## config.mk

```make
export PLATFORM = asap7
export DESIGN_NAME = sweep_ctrl
export DESIGN_NICKNAME = d
export VERILOG_FILES = /design/src/rtl/sweep_ctrl_pkg.sv /design/src/rtl/sweep_ctrl.sv
export SDC_FILE = /design/constraint.sdc
export NUM_CORES = 1
export LEC_CHECK = 0
export ABC_AREA = 1
export BUFFER_PORTS_ARGS = -buffer_cell BUFx2_ASAP7_75t_R
export CAP_MARGIN = 20
export CORE_UTILIZATION = 45
export CORNER = TC
export CTS_CLUSTER_SIZE = 16
export DETAILED_ROUTE_END_ITERATION = 8
export GPL_ROUTABILITY_DRIVEN = 0
export GPL_TIMING_DRIVEN = 1
export PLACE_DENSITY = 0.76
export SLEW_MARGIN = 20
export SYNTH_ARGS = -nofsm -noshare
export SYNTH_HDL_FRONTEND = slang
export SYNTH_SLANG_ARGS = --single-unit
```

## constraint.sdc

```tcl
# times in ps, capacitances in fF
create_clock -name iCLK -period 403 [get_ports iCLK]
set_clock_uncertainty 15 [all_clocks]
set_input_delay 80.6 -clock iCLK [delete_from_list [all_inputs] [get_ports iCLK]]
set_output_delay 80.6 -clock iCLK [all_outputs]
set_load 3 [all_outputs]
```

## src/rtl/sweep_ctrl_pkg.sv

```systemverilog
// Shared definitions for the sweep sequencer: state encodings and default widths.
package sweep_ctrl_pkg;

  localparam int unsigned SWEEP_N_DEF     = 8;
  localparam int unsigned SWEEP_CYC_W_DEF = 4;

  // 3-bit state encodings shared with anything that observes the sequencer state.
  typedef enum logic [2:0] {
    ST_IDLE = 3'd0,
    ST_LOAD = 3'd1,
    ST_UP   = 3'd2,
    ST_DOWN = 3'd3,
    ST_DONE = 3'd4,
    ST_CLR  = 3'd5
  } sweepStateT;

  // Busy covers every state that owns the counter.
  function automatic logic isBusy(input sweepStateT s);
    return (s == ST_LOAD) || (s == ST_UP) || (s == ST_DOWN) || (s == ST_CLR);
  endfunction

endpackage

```

## src/rtl/sweep_ctrl.sv

```systemverilog
// sweep_ctrl: drives a univ_bin_counter through LO->HI->LO triangle sweeps, iCYCLES times.
// Ports:
//   iCLK, iRESET            clock, synchronous active-high reset
//   iSTART, iABORT          start request (IDLE only), abort of an active sweep
//   iLO, iHI, iCYCLES       sweep bounds and repeat count, latched on start
//   iQ                      counter value feedback
//   oCLEAR/oLOAD/oEN/oUP/oD counter controls (oD is the latched lower bound)
//   oBUSY, oDONE, oERR      status: sweep active, completion pulse, start-rejected pulse
//   oCYC                    0-based index of the current sweep
module sweep_ctrl
  import sweep_ctrl_pkg::*;
#(
  parameter int unsigned N     = SWEEP_N_DEF,
  parameter int unsigned CYC_W = SWEEP_CYC_W_DEF
) (
  input  logic             iCLK,
  input  logic             iRESET,
  input  logic             iSTART,
  input  logic             iABORT,
  input  logic [N-1:0]     iLO,
  input  logic [N-1:0]     iHI,
  input  logic [CYC_W-1:0] iCYCLES,
  input  logic [N-1:0]     iQ,
  output logic             oCLEAR,
  output logic             oLOAD,
  output logic             oEN,
  output logic             oUP,
  output logic [N-1:0]     oD,
  output logic             oBUSY,
  output logic             oDONE,
  output logic             oERR,
  output logic [CYC_W-1:0] oCYC
);

  sweepStateT       state;
  sweepStateT       nextState;
  logic [N-1:0]     loR;
  logic [N-1:0]     hiR;
  logic [CYC_W-1:0] cycR;
  logic             startBad;
  logic             atTop;
  logic             atBottom;
  logic             lastSweep;

  // A start with an empty range or zero repeats is rejected.
  assign startBad  = (iLO >= iHI) || (iCYCLES == '0);
  // Turn one step early: the counter reaches the bound on the same edge the state changes.
  assign atTop     = (iQ == hiR - N'(1));
  assign atBottom  = (iQ == loR + N'(1));
  assign lastSweep = (oCYC == cycR - CYC_W'(1));

  assign oD = loR;

  // Next-state decode; abort outranks normal sequencing in the counter-owning states.
  always_comb begin
    nextState = state;
    unique case (state)
      ST_IDLE: if (iSTART && !startBad) nextState = ST_LOAD;
      ST_LOAD: nextState = iABORT ? ST_CLR : ST_UP;
      ST_UP: begin
        if (iABORT)     nextState = ST_CLR;
        else if (atTop) nextState = ST_DOWN;
      end
      ST_DOWN: begin
        if (iABORT)        nextState = ST_CLR;
        else if (atBottom) nextState = lastSweep ? ST_DONE : ST_UP;
      end
      ST_DONE: nextState = ST_IDLE;
      ST_CLR:  nextState = ST_IDLE;
      default: nextState = ST_IDLE;
    endcase
  end

  // State, latched operands and registered Moore outputs (decoded from the state being entered).
  always_ff @(posedge iCLK) begin
    if (iRESET) begin
      state  <= ST_IDLE;
      loR    <= '0;
      hiR    <= '0;
      cycR   <= '0;
      oCYC   <= '0;
      oCLEAR <= 1'b0;
      oLOAD  <= 1'b0;
      oEN    <= 1'b0;
      oUP    <= 1'b0;
      oBUSY  <= 1'b0;
      oDONE  <= 1'b0;
      oERR   <= 1'b0;
    end else begin
      state  <= nextState;
      oCLEAR <= (nextState == ST_CLR);
      oLOAD  <= (nextState == ST_LOAD);
      oEN    <= (nextState == ST_UP) || (nextState == ST_DOWN);
      oUP    <= (nextState == ST_UP);
      oBUSY  <= isBusy(nextState);
      oDONE  <= (nextState == ST_DONE);
      oERR   <= (state == ST_IDLE) && iSTART && startBad;

      if (state == ST_IDLE && iSTART) begin
        loR  <= iLO;
        hiR  <= iHI;
        cycR <= iCYCLES;
        oCYC <= '0;
      end else if (state == ST_DOWN && nextState == ST_UP) begin
        oCYC <= oCYC + CYC_W'(1);
      end
    end
  end

endmodule
```

======== After elaboration in Yosys (flattened, before gate mapping) ========
Index checks and enable logic that the tools add are counted.
word-level totals
  bits of input ports ..................... 32
  logic and storage cells ................. 49
  flip-flop bits (word level) ............. 34
operators by class
  equal/unequal tests ..................... 11
  reduce and logical (&&, ||, !) cells .... 13
  add/sub/neg operators ................... 4
  magnitude comparators ................... 1
  multiplexer cells ....................... 8
operators by type and width
  cell                 count
  $mux 3               7
  $eq 8x8->1           2
  $eq 3x2->1 const B   4
  $pmux 3 s4           1
  $add 8x1->8 const B  1
  $ge 8x8->1           1
  $sub 8x1->8 const B  1
  $eq 3x1->1 const B   2
  $eq 3x3->1 const B   2
  $logic_or 1x1->1     5
  $add 4x1->4 const B  1
  $eq 4x4->1           1
  $logic_and 1x1->1    4
  $logic_not 4->1      1
  $sub 4x1->4 const B  1
  $logic_not 3->1      1
  $reduce_or 2->1      1
  $logic_not 1->1      1

======== Logic depth before layout (Yosys ltp) ========
Gate-level depths: netlist of run 1.
  depth after elaboration ................. 10
  mapped depth ............................ 14
  depth with buffers taken out ............ 13

======== Least setup slack after synthesis of run 1 ========
OpenSTA, ideal clock, no wires.
  path kind ............................... reg2reg
  start ................................... register loR[4], in the netlist oD[4]
  end ..................................... register oCYC[2]
  arrival time ............................ 317.4 ps
  cell stages (with the launch flop) ...... 13
  clock period less this slack ............ 351.1 ps
  required time ........................... 369.3 ps
  path slack .............................. 51.9 ps
  setup time .............................. 18.7 ps
  cell sequence ........................... DFFHQNx1 -> INVx2 -> NAND3x2 -> NOR2x2 -> NAND2x2 -> XOR2x1 -> NOR2x1 -> NAND2x1 -> OAI21x1 -> AOI21x1 -> NAND2x2 -> OA21x2 -> NOR2x2
on the way
  word-level cells in the longest chain between the ends .. 7
ends and longest elaborated chain
  element                 RTL line           source
  start, declared         sweep_ctrl.sv:37   logic [N-1:0] loR;
  start signal, assigned  sweep_ctrl.sv:100  loR <= iLO;
  $add 8x1->8             sweep_ctrl.sv:49   assign atBottom = (iQ == loR + N'(1));
  $eq 8x8->1              sweep_ctrl.sv:49
  $mux 3                  sweep_ctrl.sv:66   else if (atBottom) nextState = lastSweep ? ST_DONE : ST_UP;
  $mux 3                  sweep_ctrl.sv:65   if (iABORT) nextState = ST_CLR;
  $pmux 3 s4              sweep_ctrl.sv:57   unique case (state)
  $eq 3x2->1              sweep_ctrl.sv:104  end else if (state == ST_DOWN && nextState == ST_UP) begin
  $logic_and 1x1->1       sweep_ctrl.sv:104
  end signal, assigned    sweep_ctrl.sv:105  oCYC <= oCYC + CYC_W'(1);
  end, declared           sweep_ctrl.sv:32   output logic [CYC_W-1:0] oCYC
Every way passes these cells.
A chain may end at the register's enable or synchronous reset.

======== Worst setup path after layout of run 1 ========
  start ................................... register loR[3], in the netlist oD[3]
  end ..................................... register oCYC[2]
Same word-level chain as after synthesis.

==> impl_metrics.env, run 1 <==
export IMPL_clockPowerShare_pct=19.9
export IMPL_cts_tree="done"
export IMPL_maxCapViolations=0
export IMPL_path_max_fanout=4
export IMPL_startpoint_type="register"
export IMPL_async_flop_share_pct=0
export IMPL_vdd_drop_max_v=0.00173
export IMPL_cts_buffer_depth=2
export IMPL_die_area_um2=117
export IMPL_yosys_warnings=1
export IMPL_syn_area_um2=34.9
export IMPL_ant_nets=0
export IMPL_hold_buffers=0
export IMPL_period_minus_slack_ps=368
export IMPL_r2r_start="oD[3]"
export IMPL_die_h_um=10.8
export IMPL_portBuffers=50
export IMPL_cell_internal_pwr_uw=172
export IMPL_p_per_area_nw_per_um2=6520
export IMPL_hpwlAfterDp_um=500
export IMPL_routed_wl_um=581
export IMPL_cts_htree_levels=2
export IMPL_timing_final_hold_violations=0
export IMPL_p_seq_share_pct=43.0
export IMPL_fillers=432
export IMPL_crit_type="reg2reg"
export IMPL_drc_errors=0
export IMPL_r2r_end="oCYC[2]"
export IMPL_holdWs_ps=30.7
export IMPL_final_max_slew_viol_count=0
export IMPL_relSlewSlack_pct=68.4
export IMPL_syn_area_per_cell_um2=0.119
export IMPL_hold_path_end="oCLEAR"
export IMPL_p_sw_uw=93.6
export IMPL_dr_pass1_iters=2
export IMPL_end_kind="register"
export IMPL_routed_via_count=2387
export IMPL_synth_cell_types=31
export IMPL_fin_nets=380
export IMPL_grt_pass1_wl_um=979
export IMPL_ys_seq_area_share_pct=27.6
export IMPL_via_per_inst=5.78
export IMPL_worstRegToRegCells=12
export IMPL_start_util_pct=46.1
export IMPL_fin_setup_tns_ps=0
export IMPL_ys_dominant_reg_cell="DFFHQNx1"
export IMPL_synth_cells=292
export IMPL_ys_seq_elements=33
export IMPL_grt_max_degree=17
export IMPL_cts_sinks=33
export IMPL_coreArea_um2=75.6
export IMPL_hold_depth=2
export IMPL_clkTransAtPathRegs_ps=32
export IMPL_final_common_cell="INVx1"
export IMPL_mostFrequentLayoutCells="INVx1 (67), BUFx2 (56), NAND2x1 (34)"
export IMPL_hp_class="in2reg"
export IMPL_rows=32
export IMPL_antenna_cells=0
export IMPL_clockRootBuffer="BUFx2"
export IMPL_drt_initial_drc_count=40
export IMPL_grt_pass1_vias=2376
export IMPL_rsz0062_at_grt="no"
export IMPL_tightest_slew_ps=101
export IMPL_worstPathRequired_ps=429
export IMPL_cts_inserted_buffers=5
export IMPL_clock_latency_ps=51
export IMPL_cp_arrival_ps=394
export IMPL_postCtsSetupBuffers=0
export IMPL_fin_crit_sh_pct=91.4
export IMPL_wire_per_inst_um=1.41
export IMPL_setup_violations=0
export IMPL_comb_power_share_pct=37.1
export IMPL_synth_fp_nets=324
export IMPL_power_leakage_nw=32.1
export IMPL_max_freq_mhz=2720
export IMPL_outcome="finished clean"
export IMPL_area_delta_synth_final_pct=16.9
export IMPL_track_usage_pct=6.54
export IMPL_hp_start="iABORT"
export IMPL_p_sw_share_pct=35.2
export IMPL_rrSetupSlack_ps=35
export IMPL_ios=51
export IMPL_grt_ovfl_total=0
export IMPL_dieWidth_um=10.8
export IMPL_cts_resized=0
export IMPL_final_layout_size_suffix_gt1_share_pct=33.5
==> flip-flops by register name (all words and copies together), names as in the netlist <==
| name | count |
|---|---|
| oLOAD | 1 |
| hiR | 8 |
| oERR | 1 |
| oUP | 1 |
| oDONE | 1 |
| cycR | 4 |
| oEN | 1 |
| oD | 8 |
| state | 2 |
| oCLEAR | 1 |
| oBUSY | 1 |
| oCYC | 4 |
==> power groups by stage <==
stage | sequential, mW | combinational (mW) | clock [mW]
final | 0.114 | 0.0987 | 0.0527
after global placement | 0.118 | 0.0983 | 0
after global routing | 0.115 | 0.104 | 0.0559
after detailed placement | 0.119 | 0.0990 | 0
after CTS | 0.114 | 0.0992 | 0.0536
after floorplan | 0.117 | 0.0825 | 0
==> stage by stage <==
stage	power, mW	cells	setup WS [ps]	util, %	area (um^2)
floorplan	0.200	292	51.9	-	34.9
global placement	0.217	405	33.1	53.1	40.1
detailed placement	0.218	405	27.4	53.1	40.1
CTS	0.267	413	36.2	53.9	40.8
global route	0.274	413	21.9	53.9	40.8
finish	0.266	413	34.8	53.9	40.8
==> final cells by class <==
| cell class | instances | area [um^2] | area share, % |
|---|---|---|---|
| Clock inverter | 1 | 0.0729 | 0.179 |
| Inverter | 68 | 2.99 | 7.33 |
| Clock buffer | 7 | 0.554 | 1.36 |
| Timing Repair Buffer | 54 | 3.99 | 9.80 |
| Sequential cell | 33 | 9.62 | 23.6 |
| Tap cell | 64 | 1.87 | 4.58 |
| Multi-Input combinational cell | 186 | 21.7 | 53.1 |
==> metal layers <==
layer  vias to the layer above  GRT usage [%]  wire length (um)  share of wire (%)
M1                        1021              -                 -                  -
M2                        1235           14.0               229                 39
M3                          99           13.3               276                 48
M4                          32           2.35                48                8.3
M5                           0           2.15                27                4.6
M6                           0              0                 0                  0
M7                           -              0                 0                  0
==> kinds of logic (layout without fill, tap and decap cells) <==
| family | after synthesis | after routing | synth area share, % |
|---|---|---|---|
| AO/OA/AOI/OAI | 59 | 59 | 20.4 |
| XOR/XNOR | 22 | 22 | 10.2 |
| adder cells (fa/ha/maj) | 2 | 2 | 0.753 |
| buffers and inverters | 73 | 130 | 10.2 |
| flip-flops | 33 | 33 | 27.6 |
| AND/OR/NAND/NOR | 103 | 103 | 30.8 |
==> worst max-delay path, cell delays in order, from the launching register on <==
cell and delay [ps]:
DFFHQNx1 74, NOR2x2 31, NAND3x2 30, NOR2x2 21, NAND2x2 16, XOR2x1 30
NOR2x1 18, NAND2x1 14, OAI21x1 11, AOI21x1 32, NAND2x2 22, OA21x2 31
NOR2x2 9
==> worst max-delay path by stage <==
stage / end / startpoint / slack [ps]
detailed placement: oCYC[2] / iQ[1] / 27
global placement: oCYC[2] / iQ[3] / 33
floorplan: oCYC[2] / oD[4] / 52
global route: oCYC[2] / oD[3] / 22
CTS: oCYC[2] / oD[3] / 36
finish: oCYC[2] / oD[3] / 35
==> Yosys cell counts (2+ instances only) <==
| master | count | area (um^2) |
|---|---|---|
| XOR2x2 | 15 | 2.41 |
| XNOR2x2 | 5 | 0.802 |
| MAJx2 | 2 | 0.262 |
| AO22x1 | 14 | 1.84 |
| OR3x1 | 4 | 0.350 |
| AO21x1 | 4 | 0.350 |
| NAND3x1 | 4 | 0.642 |
| BUFx2 | 2 | 0.146 |
| OAI21x1 | 15 | 1.75 |
| OA21x2 | 4 | 0.408 |
| NAND3x2 | 2 | 0.583 |
| NOR2x1 | 19 | 1.66 |
| AND4x1 | 2 | 0.204 |
| NOR2x2 | 8 | 1.17 |
| NOR3x1 | 3 | 0.481 |
| NAND2x2 | 4 | 0.583 |
| AOI21x1 | 15 | 1.75 |
| AND3x1 | 8 | 0.700 |
| BUFx6f | 3 | 0.437 |
| INVx1 | 67 | 2.93 |
| AND2x2 | 12 | 1.05 |
| NAND2x1 | 34 | 2.97 |
| DFFHQNx1 | 33 | 9.62 |
| OAI22x1 | 6 | 0.875 |
Power figures use the tool's default switching activity.
==> inputs of run 2 (changes only) <==
--- a/config.mk
+++ b/config.mk
@@ -8,13 +8,13 @@
 export ABC_AREA = 1
 export BUFFER_PORTS_ARGS = -buffer_cell BUFx2_ASAP7_75t_R
 export CAP_MARGIN = 20
-export CORE_UTILIZATION = 45
+export CORE_UTILIZATION = 55
 export CORNER = TC
 export CTS_CLUSTER_SIZE = 16
 export DETAILED_ROUTE_END_ITERATION = 8
 export GPL_ROUTABILITY_DRIVEN = 0
 export GPL_TIMING_DRIVEN = 1
-export PLACE_DENSITY = 0.76
+export PLACE_DENSITY = 0.88
 export SLEW_MARGIN = 20
 export SYNTH_ARGS = -nofsm -noshare
 export SYNTH_HDL_FRONTEND = slang
==> impl_metrics.env, run 2 (synthesis gave the netlist of run 1 again) <==
export IMPL_dr_pass1_iters=2
export IMPL_post_route_util_pct=65.8
export IMPL_relSlewSlack_pct=68.3
export IMPL_routed_via_count=2368
export IMPL_drt_initial_drc_count=15
export IMPL_fin_crit_sh_pct=91.4
export IMPL_routed_wl_um=569
export IMPL_tightest_slew_ps=101
export IMPL_cts_tree="done"
export IMPL_clkTransAtPathRegs_ps=32
export IMPL_rows=29
export IMPL_cts_sinks=33
export IMPL_setup_violations=0
export IMPL_period_minus_slack_ps=368
export IMPL_grt_pass1_vias=2380
export IMPL_grt_ovfl_total=0
export IMPL_hpwlAfterDp_um=496
export IMPL_outcome="finished clean"
export IMPL_antenna_cells=0
export IMPL_clock_latency_ps=51
export IMPL_fin_nets=380
export IMPL_mostFrequentLayoutCells="INVx1 (67), BUFx2 (56), NAND2x1 (34)"
export IMPL_wire_per_inst_um=1.40
export IMPL_rsz0062_at_grt="no"
export IMPL_final_layout_size_suffix_gt1_share_pct=33.5
export IMPL_portBuffers=50
export IMPL_dp_cells=399
export IMPL_grt_pass1_wl_um=980
export IMPL_track_usage_pct=7.56
export IMPL_fin_setup_tns_ps=0
export IMPL_p_per_area_nw_per_um2=6540
export IMPL_vdd_drop_max_v=0.00198
export IMPL_startpoint_type="register"
export IMPL_max_freq_mhz=2720
export IMPL_ant_nets=0
export IMPL_start_util_pct=56.5
export IMPL_hp_class="in2reg"
export IMPL_via_per_inst=5.82
export IMPL_postCtsSetupBuffers=0
export IMPL_end_kind="register"
export IMPL_crit_type="reg2reg"
export IMPL_cts_buffer_depth=2
export IMPL_final_max_slew_viol_count=0
export IMPL_area_delta_synth_final_pct=16.4
export IMPL_coreArea_um2=61.7
export IMPL_ios=51
export IMPL_cts_htree_levels=2
export IMPL_hold_buffers=0
export IMPL_final_common_cell="INVx1"
export IMPL_stdcell_count=407
export IMPL_dieWidth_um=9.96
export IMPL_cts_resized=0
export IMPL_die_h_um=9.96
export IMPL_timing_final_hold_violations=0
export IMPL_cp_arrival_ps=393
export IMPL_clockRootBuffer="BUFx2"
export IMPL_worstPathRequired_ps=428
export IMPL_cts_inserted_buffers=5
export IMPL_maxCapViolations=0
export IMPL_power_leakage_nw=32.1
export IMPL_path_max_fanout=4
export IMPL_rrSetupSlack_ps=35
export IMPL_drc_errors=0
export IMPL_die_area_um2=99.2
export IMPL_grt_max_degree=17
[run 2: worst paths after layout]
kind,from,endpoint,cells past startpoint
hold / removal,iABORT,oCLEAR,2
hold reg to reg,hiR[7],hiR[7],1
setup / recovery,oD[3],oCYC[2],12
setup reg to reg,oD[3],oCYC[2],12
[run 2: worst max-delay path, cell delays in order (launching register included)]
cell      delay [ps]
DFFHQNx1          73
NOR2x2            31
NAND3x2           30
NOR2x2            20
NAND2x2           16
XOR2x1            30
NOR2x1            19
NAND2x1           15
OAI21x1           12
AOI21x1           32
NAND2x2           21
OA21x2            31
NOR2x2            10
[run 2: report_power, final]
group | internal [mW] | leakage, nW | total, mW | switching, mW
sequential | 0.107 | 7.36 | 0.114 | 0.00672
clock | 0.0205 | 0.622 | 0.0526 | 0.0320
combinational | 0.0441 | 24.1 | 0.0987 | 0.0545
total | 0.172 | 32.1 | 0.265 | 0.0933
[run 2: stage by stage]
stage               worst slack [ps]  hold slack, ps  instance area (um^2)  total power, mW
floorplan                       51.9            39.5                  34.9            0.200
global placement                33.7            41.3                  40.0            0.216
detailed placement              28.7            41.0                  40.0            0.217
CTS                             36.7            30.0                  40.6            0.266
global route                    21.1            27.3                  40.6            0.274
finish                          34.8            30.6                  40.6            0.265
[run 2: area by class of cell]
cell class / instances / area [um^2]
inverters: 68 / 2.99
clock buffers: 7 / 0.554
repair buffers: 54 / 3.99
clock inverters: 1 / 0.0729
fillers: 330 / 21.1
flip-flops and latches: 33 / 9.62
well taps: 58 / 1.69
multi-input cells: 186 / 21.7
[run 2: layer usage]
metal	routed length (um)	up-vias	track usage, %
M7	0	-	0
M6	0	0	0
M5	31	0	3.08
M4	44	33	2.38
M3	279	96	15.7
M2	214	1222	15.5
M1	-	1017	-
==> inputs of run 3 (changes only) <==
--- a/config.mk
+++ b/config.mk
@@ -8,13 +8,13 @@
 export ABC_AREA = 1
 export BUFFER_PORTS_ARGS = -buffer_cell BUFx2_ASAP7_75t_R
 export CAP_MARGIN = 20
-export CORE_UTILIZATION = 55
+export CORE_UTILIZATION = 51
 export CORNER = TC
 export CTS_CLUSTER_SIZE = 16
 export DETAILED_ROUTE_END_ITERATION = 8
 export GPL_ROUTABILITY_DRIVEN = 0
 export GPL_TIMING_DRIVEN = 1
-export PLACE_DENSITY = 0.88
+export PLACE_DENSITY = 0.86
 export SLEW_MARGIN = 20
 export SYNTH_ARGS = -nofsm -noshare
 export SYNTH_HDL_FRONTEND = slang
==> constraint.sdc (replaced) <==
# times in ps, capacitances in fF
create_clock -name iCLK -period 300 [get_ports iCLK]
set_clock_uncertainty 15 [all_clocks]
set_input_delay 60 -clock iCLK [delete_from_list [all_inputs] [get_ports iCLK]]
set_output_delay 60 -clock iCLK [all_outputs]
set_load 3 [all_outputs]
==> impl_metrics.env, run 3 (synthesis gave the netlist of run 1 again) <==
export IMPL_outcome="finished, violations left"
export IMPL_violations="negative setup slack"
export IMPL_r2r_start="oD[1]"
export IMPL_period_minus_slack_ps=361
export IMPL_drt_initial_drc_count=25
export IMPL_final_common_cell="INVx1"
export IMPL_final_max_slew_viol_count=0
export IMPL_routed_via_count=2623
export IMPL_clockPowerShare_pct=18.7
export IMPL_antenna_cells=0
export IMPL_cts_tree="done"
export IMPL_dr_pass1_iters=3
export IMPL_cts_sinks=33
export IMPL_dieWidth_um=10.3
export IMPL_multi_input_area_um2=21.7
export IMPL_worstPathRequired_ps=326
export IMPL_rrSetupSlack_ps=-61
export IMPL_cts_inserted_buffers=5
export IMPL_fin_setup_tns_ps=-454
export IMPL_grt_max_degree=16
export IMPL_p_sw_share_pct=34.4
export IMPL_routed_wl_um=626
export IMPL_pre_cts_slack_ps=-56.0
export IMPL_clockRootBuffer="BUFx2"
export IMPL_mostFrequentLayoutCells="INVx1 (67), BUFx2 (56), BUFx3 (54)"
export IMPL_die_h_um=10.3
export IMPL_setup_slack_ps=-60.5
export IMPL_comb_power_share_pct=41.6
export IMPL_clock_latency_ps=51
export IMPL_end_kind="register"
export IMPL_start_util_pct=52.4
export IMPL_holdWs_ps=9.27
export IMPL_grt_pass1_wl_mm=1.09
export IMPL_p_per_area_nw_per_um2=8410
export IMPL_vdd_drop_max_v=0.00256
export IMPL_ant_nets=0
export IMPL_p_sw_uw=131
export IMPL_die_area_um2=105
export IMPL_rows=30
export IMPL_worstRegToRegCells=14
export IMPL_relSlewSlack_pct=67.6
export IMPL_cts_buffer_depth=2
export IMPL_grt_ovfl_total=0
export IMPL_drc_errors=0
export IMPL_maxCapViolations=0
export IMPL_portBuffers=50
export IMPL_rsz0062_at_grt="yes"
export IMPL_m3WireLength_um=327
export IMPL_p_seq_share_pct=39.7
export IMPL_fin_nets=433
export IMPL_via_per_inst=5.68
export IMPL_hold_path_end="cycR[3]"
export IMPL_stdcell_count=462
export IMPL_hp_class="in2reg"
export IMPL_m4_wirelength_um=45
export IMPL_seq_area_um2=9.62
export IMPL_ios=51
export IMPL_power_leakage_nw=40.6
export IMPL_area_delta_synth_final_pct=30.4
export IMPL_hold_depth=2
export IMPL_crit_type="reg2reg"
export IMPL_startpoint_type="register"
export IMPL_setup_violations=10
export IMPL_fillers=320
export IMPL_cp_arrival_ps=386
export IMPL_hpwlAfterDp_um=545
export IMPL_timing_final_hold_violations=0
export IMPL_path_max_fanout=6
export IMPL_hp_start="iCYCLES[3]"
export IMPL_wire_per_inst_um=1.35
export IMPL_dp_cells=450
export IMPL_final_layout_size_suffix_gt1_share_pct=42.3
export IMPL_cell_internal_pwr_uw=251
export IMPL_track_usage_pct=7.72
export IMPL_fin_crit_sh_pct=120
export IMPL_hold_buffers=0
export IMPL_clkTransAtPathRegs_ps=32
export IMPL_max_freq_mhz=2770
export IMPL_coreArea_um2=66.5
export IMPL_m2_length_um=227
export IMPL_tightest_slew_ps=104
export IMPL_grt_pass1_vias=2622
export IMPL_cts_htree_levels=2
export IMPL_r2r_end="oCYC[2]"
==> run 3: cell type report <==
cell class | instances | area share (%)
Tap cell | 60 | 3.85
Clock inverter | 1 | 0.160
Inverter | 68 | 6.57
Timing Repair Buffer | 107 | 19.4
Clock buffer | 7 | 1.22
Sequential cell | 33 | 21.2
Multi-Input combinational cell | 186 | 47.7
==> run 3: critical path, cell delays in order, from the launching register on <==
cell,delay [ps]
DFFHQNx1,69
BUFx6f,29
XOR2x2,27
NAND2x1,12
NAND2x1,11
NAND2x1,14
NOR2x1,17
NAND2x2,18
NOR2x1,16
NAND2x1,18
OAI21x1,12
AOI21x1,31
NAND2x2,20
OA21x2,31
NOR2x2,9
==> run 3: power groups by stage <==
stage,clock (mW),sequential [mW],combinational (mW)
detailed placement,0,0.158,0.156
CTS,0.0721,0.152,0.159
global route,0.0763,0.152,0.166
floorplan,0,0.158,0.111
global placement,0,0.157,0.154
finish,0.0714,0.152,0.159
==> run 3: metal layers <==
layer	vias to the layer above	part of all wire, %	track usage, %
M1	1124	-	-
M2	1350	36	15.9
M3	114	52	16.7
M4	35	7.2	2.13
M5	0	4.0	2.57
M6	0	0	0
M7	-	0	0
==> run 3: worst max path at each step <==
stage	cells past startpoint	slack, ps	to	from
2_1_floorplan	13	-48	oCYC[2]	oD[1]
3_3_place_gp	14	-50	oCYC[2]	oD[1]
3_5_place_dp	14	-56	oCYC[2]	oD[1]
4_1_cts	14	-58	oCYC[0]	oD[1]
5_1_grt	14	-73	oCYC[0]	oD[1]
6_report	14	-61	oCYC[2]	oD[1]
==> run 3: timing repair <==
item	in CTS	in global routing
gates cloned	0	0
pin swaps	8	9
setup endpoints to repair	10	10
gates resized for setup	2	0
setup buffers	2	2
==> run 3: per-stage QoR <==
step | instance area (um^2) | util, % | power (mW)
floorplan | 34.9 | - | 0.269
global placement | 44.4 | 66.7 | 0.311
detailed placement | 44.4 | 66.7 | 0.314
CTS | 45.3 | 68.1 | 0.383
global route | 45.5 | 68.4 | 0.395
finish | 45.5 | 68.4 | 0.382
